### config.mk
export PLATFORM = asap7
export DESIGN_NAME = adjacent_count_updater_flat
export DESIGN_NICKNAME = d
export VERILOG_FILES = /design/src/rtl/minesweeper_pkg.sv /design/src/rtl/adjacent_count_updater_if.sv /design/src/rtl/neighbour_gen.sv /design/src/rtl/adjacent_count_updater.sv /design/src/flat_wrapper.sv
export SDC_FILE = /design/constraint.sdc
export NUM_CORES = 1
export LEC_CHECK = 0
export ABC_AREA = 1
export BUFFER_PORTS_ARGS = -buffer_cell BUFx2_ASAP7_75t_R
export CAP_MARGIN = 20
export CORE_MARGIN = 0.5
export CORE_UTILIZATION = 57
export CORNER = BC
export DETAILED_ROUTE_END_ITERATION = 7
export GPL_TIMING_DRIVEN = 1
export PLACE_DENSITY = 0.86
export SKIP_LAST_GASP = 1
export SYNTH_ARGS = -nofsm -noshare
export SYNTH_HDL_FRONTEND = slang
export SYNTH_SLANG_ARGS = --single-unit
### constraint.sdc
# times in ps, capacitances in fF
create_clock -name clk -period 430 [get_ports clk]
set_input_delay 86 -clock clk [delete_from_list [all_inputs] [get_ports clk]]
set_output_delay 86 -clock clk [all_outputs]
set_load 1 [all_outputs]
### src/rtl/minesweeper_pkg.sv
// minesweeper_pkg: shared board dimensions, count limits, FSM states and neighbour offsets
package minesweeper_pkg;

    localparam int BOARD_W   = 8;
    localparam int BOARD_H   = 8;
    localparam int X_W       = $clog2(BOARD_W);
    localparam int Y_W       = $clog2(BOARD_H);
    localparam int COUNT_W   = 4;
    localparam int MAX_COUNT = 8;
    localparam int NB_COUNT  = 8;

    typedef enum logic [2:0] {
        IDLE  = 3'b001,
        WALK  = 3'b010,
        CLEAR = 3'b100
    } state_t;

    // Neighbour order: top row left to right, middle row left/right, bottom row left to right
    localparam logic signed [1:0] NB_DX [NB_COUNT] = '{-2'sd1, 2'sd0, 2'sd1, -2'sd1, 2'sd1, -2'sd1, 2'sd0, 2'sd1};
    localparam logic signed [1:0] NB_DY [NB_COUNT] = '{-2'sd1, -2'sd1, -2'sd1, 2'sd0, 2'sd0, 2'sd1, 2'sd1, 2'sd1};

endpackage

### src/rtl/adjacent_count_updater_if.sv
// adjacent_count_updater_if: increment/clear requests plus the number-board access port
interface adjacent_count_updater_if
    import minesweeper_pkg::*;
#(
    parameter int XW = X_W,
    parameter int YW = Y_W,
    parameter int CW = COUNT_W
);

    logic          inc_req;
    logic [XW-1:0] inc_x;
    logic [YW-1:0] inc_y;
    logic          inc_ready;
    logic          clear_start;
    logic          clear_done;
    logic [XW-1:0] num_x;
    logic [YW-1:0] num_y;
    logic [CW-1:0] num_rd_data;
    logic [CW-1:0] num_wr_data;
    logic          num_wr_en;
    logic          busy;

    modport master (
        output inc_req, inc_x, inc_y, clear_start, num_rd_data,
        input  inc_ready, clear_done, num_x, num_y, num_wr_data, num_wr_en, busy
    );

    modport slave (
        input  inc_req, inc_x, inc_y, clear_start, num_rd_data,
        output inc_ready, clear_done, num_x, num_y, num_wr_data, num_wr_en, busy
    );

endinterface

### src/rtl/neighbour_gen.sv
// neighbour_gen: combinational neighbour coordinate and bounds check for one offset index
module neighbour_gen
    import minesweeper_pkg::*;
#(
    parameter  int boardWidth  = BOARD_W,
    parameter  int boardHeight = BOARD_H,
    localparam int XW          = $clog2(boardWidth),
    localparam int YW          = $clog2(boardHeight)
) (
    input  logic [XW-1:0] cx,
    input  logic [YW-1:0] cy,
    input  logic [2:0]    idx,
    output logic [XW-1:0] nx,
    output logic [YW-1:0] ny,
    output logic          in_bounds
);

    logic signed [XW:0] sx;
    logic signed [YW:0] sy;

    // One extra bit lets -1 show up as negative and the far-edge overflow land outside the board
    assign sx        = $signed({1'b0, cx}) + (XW+1)'(NB_DX[idx]);
    assign sy        = $signed({1'b0, cy}) + (YW+1)'(NB_DY[idx]);
    assign nx        = sx[XW-1:0];
    assign ny        = sy[YW-1:0];
    assign in_bounds = !sx[XW] && !sy[YW]
                    && (32'(sx[XW-1:0]) < 32'(boardWidth))
                    && (32'(sy[YW-1:0]) < 32'(boardHeight));

endmodule

### src/rtl/adjacent_count_updater.sv
// adjacent_count_updater: bumps the adjacency count of every neighbour of a placed mine, and clears the board
module adjacent_count_updater
    import minesweeper_pkg::*;
#(
    parameter int boardWidth  = BOARD_W,
    parameter int boardHeight = BOARD_H,
    parameter int countWidth  = COUNT_W
) (
    input logic clk,
    input logic reset,
    adjacent_count_updater_if.slave bus
);

    localparam int XW = $clog2(boardWidth);
    localparam int YW = $clog2(boardHeight);

    state_t                state, state_nx;
    logic [2:0]            idx;
    logic [XW-1:0]         ctr_x, sw_x, addr_x, nb_x;
    logic [YW-1:0]         ctr_y, sw_y, addr_y, nb_y;
    logic                  nb_in, walk_wr, sweep_last, row_last, clear_done_q;
    logic [countWidth-1:0] sat_data;

    neighbour_gen #(
        .boardWidth (boardWidth),
        .boardHeight(boardHeight)
    ) u_neighbour_gen (
        .cx       (ctr_x),
        .cy       (ctr_y),
        .idx      (idx),
        .nx       (nb_x),
        .ny       (nb_y),
        .in_bounds(nb_in)
    );

    assign row_last   = sw_x == XW'(boardWidth - 1);
    assign sweep_last = row_last && sw_y == YW'(boardHeight - 1);

    // Next state and board-port outputs; writes are gated by reset so an abort stops them at once
    always_comb begin
        walk_wr         = (state == WALK) && nb_in;
        sat_data        = (bus.num_rd_data >= countWidth'(MAX_COUNT - 1)) ? countWidth'(MAX_COUNT)
                                                                          : bus.num_rd_data + countWidth'(1);
        state_nx        = (state == IDLE)  ? (bus.clear_start ? CLEAR : bus.inc_req ? WALK : IDLE)
                        : (state == WALK)  ? (idx == 3'd7 ? IDLE : WALK)
                        : (state == CLEAR) ? (sweep_last ? IDLE : CLEAR)
                        : IDLE;
        bus.num_wr_en   = reset && (walk_wr || state == CLEAR);
        bus.num_wr_data = walk_wr ? sat_data : '0;
        bus.num_x       = walk_wr ? nb_x : (state == CLEAR) ? sw_x : addr_x;
        bus.num_y       = walk_wr ? nb_y : (state == CLEAR) ? sw_y : addr_y;
        bus.busy        = (state == WALK) || (state == CLEAR);
        bus.inc_ready   = reset && (state == IDLE) && !bus.clear_start;
        bus.clear_done  = clear_done_q;
    end

    // State register, request latch, walk index, sweep counter and held address
    always_ff @(posedge clk) begin
        if (!reset) begin
            state        <= IDLE;
            idx          <= '0;
            ctr_x        <= '0;
            ctr_y        <= '0;
            sw_x         <= '0;
            sw_y         <= '0;
            addr_x       <= '0;
            addr_y       <= '0;
            clear_done_q <= 1'b0;
        end else begin
            state        <= state_nx;
            addr_x       <= bus.num_x;
            addr_y       <= bus.num_y;
            clear_done_q <= (state == CLEAR) && sweep_last;
            if (state == IDLE && bus.clear_start) begin
                sw_x <= '0;
                sw_y <= '0;
            end else if (state == IDLE && bus.inc_req) begin
                ctr_x <= bus.inc_x;
                ctr_y <= bus.inc_y;
                idx   <= '0;
            end
            if (state == WALK) idx <= idx + 3'd1;
            if (state == CLEAR) begin
                sw_x <= row_last ? '0 : sw_x + XW'(1);
                if (row_last) sw_y <= sweep_last ? '0 : sw_y + YW'(1);
            end
        end
    end

endmodule

### src/flat_wrapper.sv
// flat-port wrapper written by rule: the top's interface ports become plain ports
module adjacent_count_updater_flat import minesweeper_pkg::*;
#(
    parameter int boardWidth  = BOARD_W,
    parameter int boardHeight = BOARD_H,
    parameter int countWidth  = COUNT_W
)
  (clk, reset, bus_inc_req, bus_inc_x, bus_inc_y, bus_clear_start, bus_num_rd_data, bus_inc_ready, bus_clear_done, bus_num_x, bus_num_y, bus_num_wr_data, bus_num_wr_en, bus_busy);
  adjacent_count_updater_if bus_i ();
  input logic clk;
  input logic reset;
  input wire logic [$bits(bus_i.inc_req)-1:0] bus_inc_req;
  input wire logic [$bits(bus_i.inc_x)-1:0] bus_inc_x;
  input wire logic [$bits(bus_i.inc_y)-1:0] bus_inc_y;
  input wire logic [$bits(bus_i.clear_start)-1:0] bus_clear_start;
  input wire logic [$bits(bus_i.num_rd_data)-1:0] bus_num_rd_data;
  output wire logic [$bits(bus_i.inc_ready)-1:0] bus_inc_ready;
  output wire logic [$bits(bus_i.clear_done)-1:0] bus_clear_done;
  output wire logic [$bits(bus_i.num_x)-1:0] bus_num_x;
  output wire logic [$bits(bus_i.num_y)-1:0] bus_num_y;
  output wire logic [$bits(bus_i.num_wr_data)-1:0] bus_num_wr_data;
  output wire logic [$bits(bus_i.num_wr_en)-1:0] bus_num_wr_en;
  output wire logic [$bits(bus_i.busy)-1:0] bus_busy;
  assign bus_i.inc_req = bus_inc_req;
  assign bus_i.inc_x = bus_inc_x;
  assign bus_i.inc_y = bus_inc_y;
  assign bus_i.clear_start = bus_clear_start;
  assign bus_i.num_rd_data = bus_num_rd_data;
  assign bus_inc_ready = bus_i.inc_ready;
  assign bus_clear_done = bus_i.clear_done;
  assign bus_num_x = bus_i.num_x;
  assign bus_num_y = bus_i.num_y;
  assign bus_num_wr_data = bus_i.num_wr_data;
  assign bus_num_wr_en = bus_i.num_wr_en;
  assign bus_busy = bus_i.busy;
  adjacent_count_updater #(.boardWidth(boardWidth), .boardHeight(boardHeight), .countWidth(countWidth)) u_core (.clk(clk), .reset(reset), .bus(bus_i));
endmodule
==> run_results.csv, run 1 <==
group,metric,value,unit
floorplan,die_y,7.57,µm
sta,fin_crit_sh,96.3,%
routing,post_drt_wl_per_cell,1.32,µm
floorplan,dieWidth,7.57,µm
sta,worst_slew_pin_slew,109,ps
floorplan,die-area,57.2,µm²
critical_path,cp_slowest_cell,"DFFHQNx1",
global_routing,gr-usage-all-layers,8.47,%
clock_tree,ctsHtreeMaxLevel,1,
power_and_ir_drop,power_density,7130,nW/µm²
power_and_ir_drop,pwr-share-comb,24.6,%
clock_tree,cts_tree,"built",
clock_tree,clock_path_buffers,2,
final_layout,nNetsFinal,254,
floorplan,initial_core_util,58.5,%
synth,yosysSeqAreaShare,29.7,%
synth,synth_simple_gate_area_share,29.0,%
synth,async_flop_share,0,%
place,io_buffers,27,
routing,drt_iter0_drc,12,
sta,hold_viol_final,0,
final_layout,instances_no_fill,285,
critical_path,critPathKind,"flop to primary output",
final_layout,antenna_cells,0,
place,finalWeightedCongestion,0.481,
final_layout,final_layout_size_suffix_gt1_share,29.5,%
global_routing,grt_pass1_vias,1573,
sta,slew_headroom,65.9,%
synth,yosysTopAreaCellShare,29.7,%
clock_tree,numCtsBuffers,3,
clock_tree,clk_pin_slew_worst_paths,33,ps
outcome,status,"complete, no violations",
synth,netlist_instances,212,
synth,yosys-top-cells-count,"37 x INVx1, 27 x NAND2x1, 25 x DFFHQNx1",
synth,synthFlopType,"DFFHQNx1",
global_routing,overflow,0,
critical_path,start_kind,"flop",
synth,syn_area_per_cell,0.116,µm²
clock_tree,cts_resized,0,
sta,setup_viol,0,
sta,rsz0062_at_grt,"no",
synth,netlist_area,24.6,µm²
synth,syn_nets,228,
place,hpwl,309,µm
routing,drc_errors,0,
job,drv_cap,0,
critical_path,slowest_delay,66,ps
final_layout,syn_to_final_growth,13.4,%
final_layout,utilization,66.3,%
sta,worst_hold_slack,49.0,ps
clock_tree,cts_hold_buf,0,
critical_path,cp-end-kind,"primary output",
routing,first_pass_iters,4,
place,dpl.cell_count,281,
power_and_ir_drop,p_seq_share,48.4,%
synth,synth_comb_area_leader,"simple AND/OR/NAND/NOR gates",
synth,ys_ff_latch,25,
critical_path,arrival,328,ps
floorplan,coreArea,42.0,µm²
sta,fin_crit,414,ps
routing,num_vias,1722,
routing,drt-total-wl,375,µm
global_routing,grt_max_degree,19,
synth,yosys_warnings,1,
global_routing,grt_pass1_wl,624,µm
synth,synth_top_area_cell,"DFFHQNx1",
synth,synth_cell_types,28,
power_and_ir_drop,switching_share,30.0,%
synth,synth_area_leaders,"DFFHQNx1 30%, NAND2x1 9.6%, OAI21x1 8.1%",
floorplan,core.rowCount,24,
power_and_ir_drop,switching_power,0.0597,mW
critical_path,path_cells,"INVx6, NOR2x2, INVx1, OAI21x1, AND2x2, FAx1, INVx1, OA21x2, AOI21x1, NOR3x2, NAND2x1, NAND2x1, BUFx2",
critical_path,critPathRequiredTime,344,ps
synth,post-synth-top-count-cell,"INVx1",
routing,routed_via_density,6.04,
clock_tree,post-cts-setup-buffer-count,0,
power_and_ir_drop,intPower,0.139,mW
synth,synth_compound_area_share,26.5,%
power_and_ir_drop,power_frac_clock,27.0,%
power_and_ir_drop,cellLeakagePower,18.1,nW
routing,ant_nets,0,
hold_path,hold_path.class,"flop to flop",
synth,synthXorXnorAreaFrac,3.26,%
synth,synthAdderAreaFrac,1.66,%
clock_tree,cts_root_buffer,"BUFx2",
critical_path,path_max_fanout,10,
clock_tree,clk_latency,38,ps
clock_tree,cts.sink_count,25,
floorplan,ios,28,
power_and_ir_drop,ir_drop,1.70,mV
sta,slew_viol_final,0,
sta,clock_skew,3.82,ps
sta,fmax,2.42,GHz
sta,tns,0,ps
## power by group through the flow
| stage | Clock, mW | Combinational, mW | Sequential, mW |
|---|---|---|---|
| floorplan | 0 | 0.0412 | 0.0991 |
| global placement | 0 | 0.0487 | 0.0994 |
| detailed placement | 0 | 0.0490 | 0.0995 |
| CTS | 0.0536 | 0.0491 | 0.0961 |
| global route | 0.0557 | 0.0511 | 0.0963 |
| finish | 0.0536 | 0.0489 | 0.0961 |
## final timing paths
path	startpoint	end	slack (ps)	cells past startpoint
worst max-delay path	u_core.idx[2]$_SDFFE_PN0P_	bus_num_y[1]	16	13
worst min-delay path	u_core.sw_x[2]$_SDFFE_PN0P_	u_core.sw_x[2]$_SDFFE_PN0P_	49	1
worst max register to register	u_core.idx[2]$_SDFFE_PN0P_	u_core.addr_y[1]$_SDFF_PN0_	151	12
worst min register to register	u_core.sw_x[2]$_SDFFE_PN0P_	u_core.sw_x[2]$_SDFFE_PN0P_	49	1
## state kept, by name (all words and copies together), names as in the netlist
register,count
u_core.addr_x,3
u_core.addr_y,3
u_core.bus.clear_done,1
u_core.ctr_x,3
u_core.ctr_y,3
u_core.idx,3
u_core.state,3
u_core.sw_x,3
u_core.sw_y,3
## critical path, delay by kind of cell, from the launching register on
| family | cells | cell delay (ps) |
|---|---|---|
| and+or+nand+nor | 5 | 93 |
| DFF | 1 | 66 |
| buffers and inverters | 4 | 57 |
| AOI/OAI and AO/OA | 3 | 45 |
| adders and majority gates | 1 | 26 |
## metrics by stage
step / cell area (µm²) / worst slack [ps] / total power [mW]
finish: 27.8 / 15.9 / 0.199
global route: 27.8 / 3.55 / 0.203
detailed placement: 27.4 / 63.1 / 0.149
CTS: 27.8 / 17.0 / 0.199
global placement: 27.4 / 68.1 / 0.148
floorplan: 24.6 / 75.7 / 0.140
## cell type report
type,count,area [µm²]
Clock buffer,4,0.452
Tap cell,48,1.40
Fill cell,236,14.1
Inverter,38,1.74
Timing Repair Buffer,29,2.14
Sequential cell,25,7.29
Multi-Input combinational cell,141,14.8
## cell families after synthesis
kind of cell | count (synthesis)
XOR/XNOR | 5
buffers and inverters | 46
AND/OR/NAND/NOR | 75
AO/OA/AOI/OAI | 59
flip-flops | 25
adder cells (fa/ha/maj) | 2
## layout by cell type (no fill, tap or decap), types with 3 or more instances in the layout
cell type,instances
AND3x1,12
OAI21x1,17
NAND2x1,27
BUFx2,30
OR2x2,3
AOI21x1,15
OA211x2,8
DFFHQNx1,25
AO21x1,11
XOR2x2,4
NOR2x1,14
INVx1,37
OA21x2,6
AND2x2,9
## routing by layer
metal	share of wire, %	wire, µm	up-vias	GRT usage (%)
M7	0	0	-	0
M6	0	0	0	0
M5	3.7	14	0	2.97
M4	5.9	22	22	1.45
M3	51	192	80	18.0
M2	39	145	896	18.5
M1	-	-	724	-
Power figures use the tool's default switching activity.
==> inputs of run 2 (changes only) <==
Settings changed: REMOVE_ABC_BUFFERS from default to 1, SKIP_CTS_REPAIR_TIMING from default to 1.
==> run_results.csv, run 2 (synthesis results as in run 1) <==
group,metric,value,unit
outcome,status,"complete, no violations",
clock_tree,cts.sink_count,25,
power_and_ir_drop,power_frac_clock,26.6,%
critical_path,critPathRequiredTime,344,ps
power_and_ir_drop,ir_drop,2.18,mV
power_and_ir_drop,p_seq_share,48.4,%
final_layout,final_layout_size_suffix_gt1_share,30.0,%
clock_tree,clk_latency,37,ps
sta,slew_viol_final,0,
routing,drt_iter0_drc,11,
clock_tree,clk_pin_slew_worst_paths,33,ps
critical_path,arrival,329,ps
critical_path,path_max_fanout,10,
routing,ant_nets,0,
critical_path,critPathKind,"flop to primary output",
job,drv_cap,0,
routing,post_drt_wl_per_cell,1.35,µm
sta,worst_slew_pin_slew,110,ps
final_layout,antenna_cells,0,
final_layout,layout_common_cells,"37 x INVx1, 30 x BUFx2, 27 x NAND2x1",
final_layout,design_area,27.9,µm²
floorplan,coreArea,42.0,µm²
clock_tree,cts_root_buffer,"BUFx2",
sta,slew_headroom,65.7,%
routing,num_vias,1730,
sta,rsz0062_at_grt,"no",
sta,setup_viol,0,
clock_tree,ctsHtreeMaxLevel,1,
global_routing,grt_pass1_wl,701,µm
routing,routed_via_density,6.07,
final_layout,fill_cells,240,
sta,tns,0,ps
routing,drc_errors,0,
final_layout,layout_commonest_cell,"INVx1",
power_and_ir_drop,switching_share,30.0,%
sta,hold_viol_final,0,
sta,worst_hold_slack,48.7,ps
sta,fin_crit_sh,96.6,%
power_and_ir_drop,cellLeakagePower,18.1,nW
place,io_buffers,27,
routing,drt-total-wl,385,µm
floorplan,ios,28,
sta,fin_crit,415,ps
floorplan,die-area,57.2,µm²
critical_path,cp_slowest_cell,"DFFHQNx1",
clock_tree,clock_path_buffers,2,
power_and_ir_drop,intPower,0.139,mW
clock_tree,numCtsBuffers,3,
floorplan,core.rowCount,24,
critical_path,cp-end-kind,"primary output",
power_and_ir_drop,power_density,7120,nW/µm²
hold_path,hold_path.class,"flop to flop",
floorplan,die_y,7.57,µm
critical_path,slowest_delay,64,ps
final_layout,nNetsFinal,254,
critical_path,path_cells,"NOR2x2, NOR2x2, INVx1, OAI21x1, AND2x2, FAx1, INVx1, OA21x2, AOI21x1, NOR3x2, NAND2x1, NAND2x1, BUFx2",
global_routing,overflow,0,
floorplan,initial_core_util,58.5,%
routing,first_pass_iters,2,
global_routing,grt_pass1_vias,1718,
final_layout,syn_to_final_growth,13.4,%
critical_path,start_kind,"flop",
global_routing,grt_max_degree,19,
floorplan,dieWidth,7.57,µm
place,hpwl,312,µm
power_and_ir_drop,pwr-share-comb,24.9,%
place,dpl-instance-area,27.4,µm²
sta,clock_skew,3.63,ps
power_and_ir_drop,switching_power,0.0595,mW
place,finalWeightedCongestion,0.482,
sta,fmax,2.41,GHz
global_routing,gr-usage-all-layers,9.30,%
clock_tree,cts_tree,"built",
run 2: cell count changes in the layout (fill, tap and decap cells not counted):
| cell | previous run | this run |
|---|---|---|
| DFFHQNx2 | 0 | 1 |
| DFFHQNx1 | 25 | 24 |
run 2: worst max-delay path, delay by kind of cell (launching register included):
kind / cells / cell delay (ps)
buffers and inverters: 3 / 40
AO/OA/AOI/OAI: 3 / 46
AND/OR/NAND/NOR: 6 / 109
flip-flops: 1 / 64
adder cells (fa/ha/maj): 1 / 27
run 2: layout make-up:
class / instances / area (µm²) / area share, %
clock buffers: 4 / 0.452 / 1.62
flip-flops and latches: 25 / 7.30 / 26.2
repair buffers: 29 / 2.14 / 7.69
well taps: 48 / 1.40 / 5.02
multi-input cells: 141 / 14.8 / 53.2
inverters: 38 / 1.74 / 6.23
run 2: power by group through the flow:
| stage | clock network (mW) | registers (mW) | logic [mW] |
|---|---|---|---|
| after floorplan | 0 | 0.0995 | 0.0391 |
| after global placement | 0 | 0.0995 | 0.0491 |
| after detailed placement | 0 | 0.0996 | 0.0494 |
| after CTS | 0.0534 | 0.0961 | 0.0495 |
| after global routing | 0.0556 | 0.0964 | 0.0518 |
| final | 0.0528 | 0.0961 | 0.0495 |
run 2: metal layers:
| metal | up-vias | track usage, % | part of all wire, % | routed length (µm) |
|---|---|---|---|---|
| M4 | 21 | 1.89 | 4.7 | 18 |
| M6 | 0 | 0 | 0 | 0 |
| M1 | 724 | - | - | - |
| M3 | 67 | 19.3 | 50 | 194 |
| M2 | 918 | 21.2 | 42 | 160 |
| M7 | - | 0 | 0 | 0 |
| M5 | 0 | 2.44 | 3.1 | 12 |
run 2: path summary, 6_finish.rpt:
check,startpoint,endpoint,slack (ps),cells after the start
setup / recovery,u_core.idx[1]$_SDFFE_PN0P_,bus_num_x[0],15,13
hold / removal,u_core.sw_x[2]$_SDFFE_PN0P_,u_core.sw_x[2]$_SDFFE_PN0P_,49,1
setup reg to reg,u_core.idx[1]$_SDFFE_PN0P_,u_core.addr_x[0]$_SDFF_PN0_,149,12
hold reg to reg,u_core.sw_x[2]$_SDFFE_PN0P_,u_core.sw_x[2]$_SDFFE_PN0P_,49,1
run 2: per-stage QoR:
stage	cells	setup slack, ps	total power, mW	util (%)
2_1_floorplan	204	59.0	0.139	-
3_3_place_gp	281	67.9	0.149	65.2
3_5_place_dp	281	63.6	0.149	65.2
4_1_cts	285	15.0	0.199	66.3
5_1_grt	285	0.00969	0.204	66.4
6_report	285	14.8	0.198	66.4
==> inputs of run 3 (changes only) <==
Settings changed: PLACE_DENSITY 0.86 to 0.81, SETUP_SLACK_MARGIN from default to 20.0.
==> run_results.csv, run 3 (synthesis results as in run 1) <==
group,metric,value,unit
outcome,status,"complete, no violations",
place,pre_cts_slack,62.6,ps
floorplan,coreArea,42.0,µm²
job,drv_cap,0,
critical_path,r2r_cells,12,
power_and_ir_drop,p_total,0.187,mW
floorplan,die_y,7.57,µm
final_layout,utilization,68.4,%
critical_path,critPathKind,"flop to primary output",
clock_tree,clk_pin_slew_worst_paths,31,ps
place,dpl.cell_count,281,
routing,wl_m2,155,µm
floorplan,die-area,57.2,µm²
sta,worst_slew_pin_slew,112,ps
routing,routed_via_density,6.01,
sta,rsz0062_at_grt,"no",
clock_tree,ctsHtreeMaxLevel,1,
power_and_ir_drop,power_density,6520,nW/µm²
sta,slew_headroom,65.1,%
sta,fin_crit,396,ps
place,dpl-instance-area,27.4,µm²
routing,post_drt_wl_per_cell,1.39,µm
final_layout,nNetsFinal,261,
global_routing,grt_util_m3,19.2,%
critical_path,crit_top_cell,"OAI21x1",
place,hpwl,306,µm
floorplan,ios,28,
critical_path,crit_buf_inv,5,
clock_tree,numCtsBuffers,3,
routing,ant_nets,0,
clock_tree,cts_tree,"built",
critical_path,rr_startpoint,"u_core.idx[2]$_SDFFE_PN0P_",
sta,setup_viol,0,
sta,tns,0,ps
floorplan,initial_core_util,58.5,%
place,finalWeightedCongestion,0.488,
power_and_ir_drop,pwr-share-comb,27.5,%
power_and_ir_drop,p_seq_share,51.3,%
global_routing,overflow,0,
global_routing,grt_pass1_wl,680,µm
routing,wl_m3,215,µm
final_layout,layout_commonest_cell,"INVx1",
power_and_ir_drop,switching_share,32.6,%
sta,worst_hold_slack,49.4,ps
power_and_ir_drop,switching_power,0.0611,mW
sta,fmax,2.52,GHz
critical_path,critical-path-top-delay-family,"buffers and inverters",
critical_path,cp_slowest_cell,"DFFHQNx2",
global_routing,grt_max_degree,19,
clock_tree,clk_latency,37,ps
final_layout,syn_to_final_growth,16.9,%
floorplan,core.rowCount,24,
hold_path,hold_end,"u_core.sw_x[2]$_SDFFE_PN0P_",
hold_path,min_from,"u_core.sw_x[2]$_SDFFE_PN0P_",
routing,drt-total-wl,405,µm
floorplan,dieWidth,7.57,µm
sta,slew_viol_final,0,
critical_path,path_max_fanout,6,
critical_path,r2r_slack,163,ps
critical_path,critPathRequiredTime,344,ps
critical_path,rr_endpoint,"u_core.addr_x[0]$_SDFF_PN0_",
sta,setup_slack,33.8,ps
routing,route.m4.wl,19,µm
routing,first_pass_iters,2,
final_layout,design_area,28.7,µm²
global_routing,m4_usage,1.67,%
critical_path,path_cells,"INVx6, NOR2x2, INVx2, OAI21x1, AND2x2, FAx1, INVx1, OA21x2, AOI21x1, BUFx3, OAI21x1, NAND2x1, BUFx2",
clock_tree,cts_root_buffer,"BUFx2",
global_routing,gr-usage-all-layers,9.30,%
clock_tree,clock_path_buffers,2,
power_and_ir_drop,power_frac_clock,21.2,%
hold_path,hold_path.class,"flop to flop",
final_layout,antenna_cells,0,
hold_path,hold_depth,1,
final_layout,final_layout_size_suffix_gt1_share,33.6,%
power_and_ir_drop,intPower,0.126,mW
clock_tree,cts.sink_count,25,
global_routing,m2_usage,20.8,%
routing,num_vias,1755,
power_and_ir_drop,ir_drop,1.50,mV
power_and_ir_drop,cellLeakagePower,19.2,nW
place,io_buffers,27,
critical_path,slowest_delay,61,ps
final_layout,layout_common_cells,"36 x INVx1, 31 x BUFx2, 24 x NAND2x1",
global_routing,busiest_layer,"M2",
routing,drc_errors,0,
routing,drt_iter0_drc,59,
sta,clock_skew,3.04,ps
global_routing,grt_pass1_vias,1661,
sta,fin_crit_sh,92.1,%
critical_path,cp-end-kind,"primary output",
final_layout,instances_no_fill,292,
critical_path,arrival,310,ps
sta,hold_viol_final,0,
critical_path,start_kind,"flop",
-- run 3: power by group through the flow --
stage	clock, mW	combinational (mW)	sequential (mW)
3_5_place_dp	0	0.0494	0.0995
4_1_cts	0.0399	0.0494	0.0960
6_report	0.0397	0.0516	0.0960
3_3_place_gp	0	0.0491	0.0994
2_1_floorplan	0	0.0391	0.0995
5_1_grt	0.0421	0.0540	0.0963
-- run 3: layout make-up --
| type | count | area (µm²) |
|---|---|---|
| Clock buffer | 4 | 0.292 |
| Timing Repair Buffer | 35 | 2.78 |
| Fill cell | 240 | 13.3 |
| Multi-Input combinational cell | 142 | 15.2 |
| Sequential cell | 25 | 7.32 |
| Tap cell | 48 | 1.40 |
| Inverter | 38 | 1.75 |
-- run 3: how the worst max path moves through the flow --
| stage | start | end | slack (ps) | depth (start not counted) |
|---|---|---|---|---|
| global placement | u_core.idx[2]$_SDFFE_PN0P_ | bus_num_x[0] | 68 | 13 |
| detailed placement | u_core.idx[2]$_SDFFE_PN0P_ | bus_num_x[0] | 63 | 13 |
| floorplan | u_core.idx[0]$_SDFFE_PN0P_ | bus_num_x[0] | 59 | 12 |
| global route | u_core.idx[2]$_SDFFE_PN0P_ | bus_num_x[1] | 21 | 14 |
| finish | u_core.idx[2]$_SDFFE_PN0P_ | bus_num_x[0] | 34 | 13 |
| CTS | u_core.idx[2]$_SDFFE_PN0P_ | bus_num_x[0] | 17 | 13 |
-- run 3: per-layer routing --
metal	vias to the layer above	part of all wire (%)
M1	740	-
M2	936	38
M3	58	53
M4	21	4.7
M5	0	3.7
M6	0	0
M7	-	0
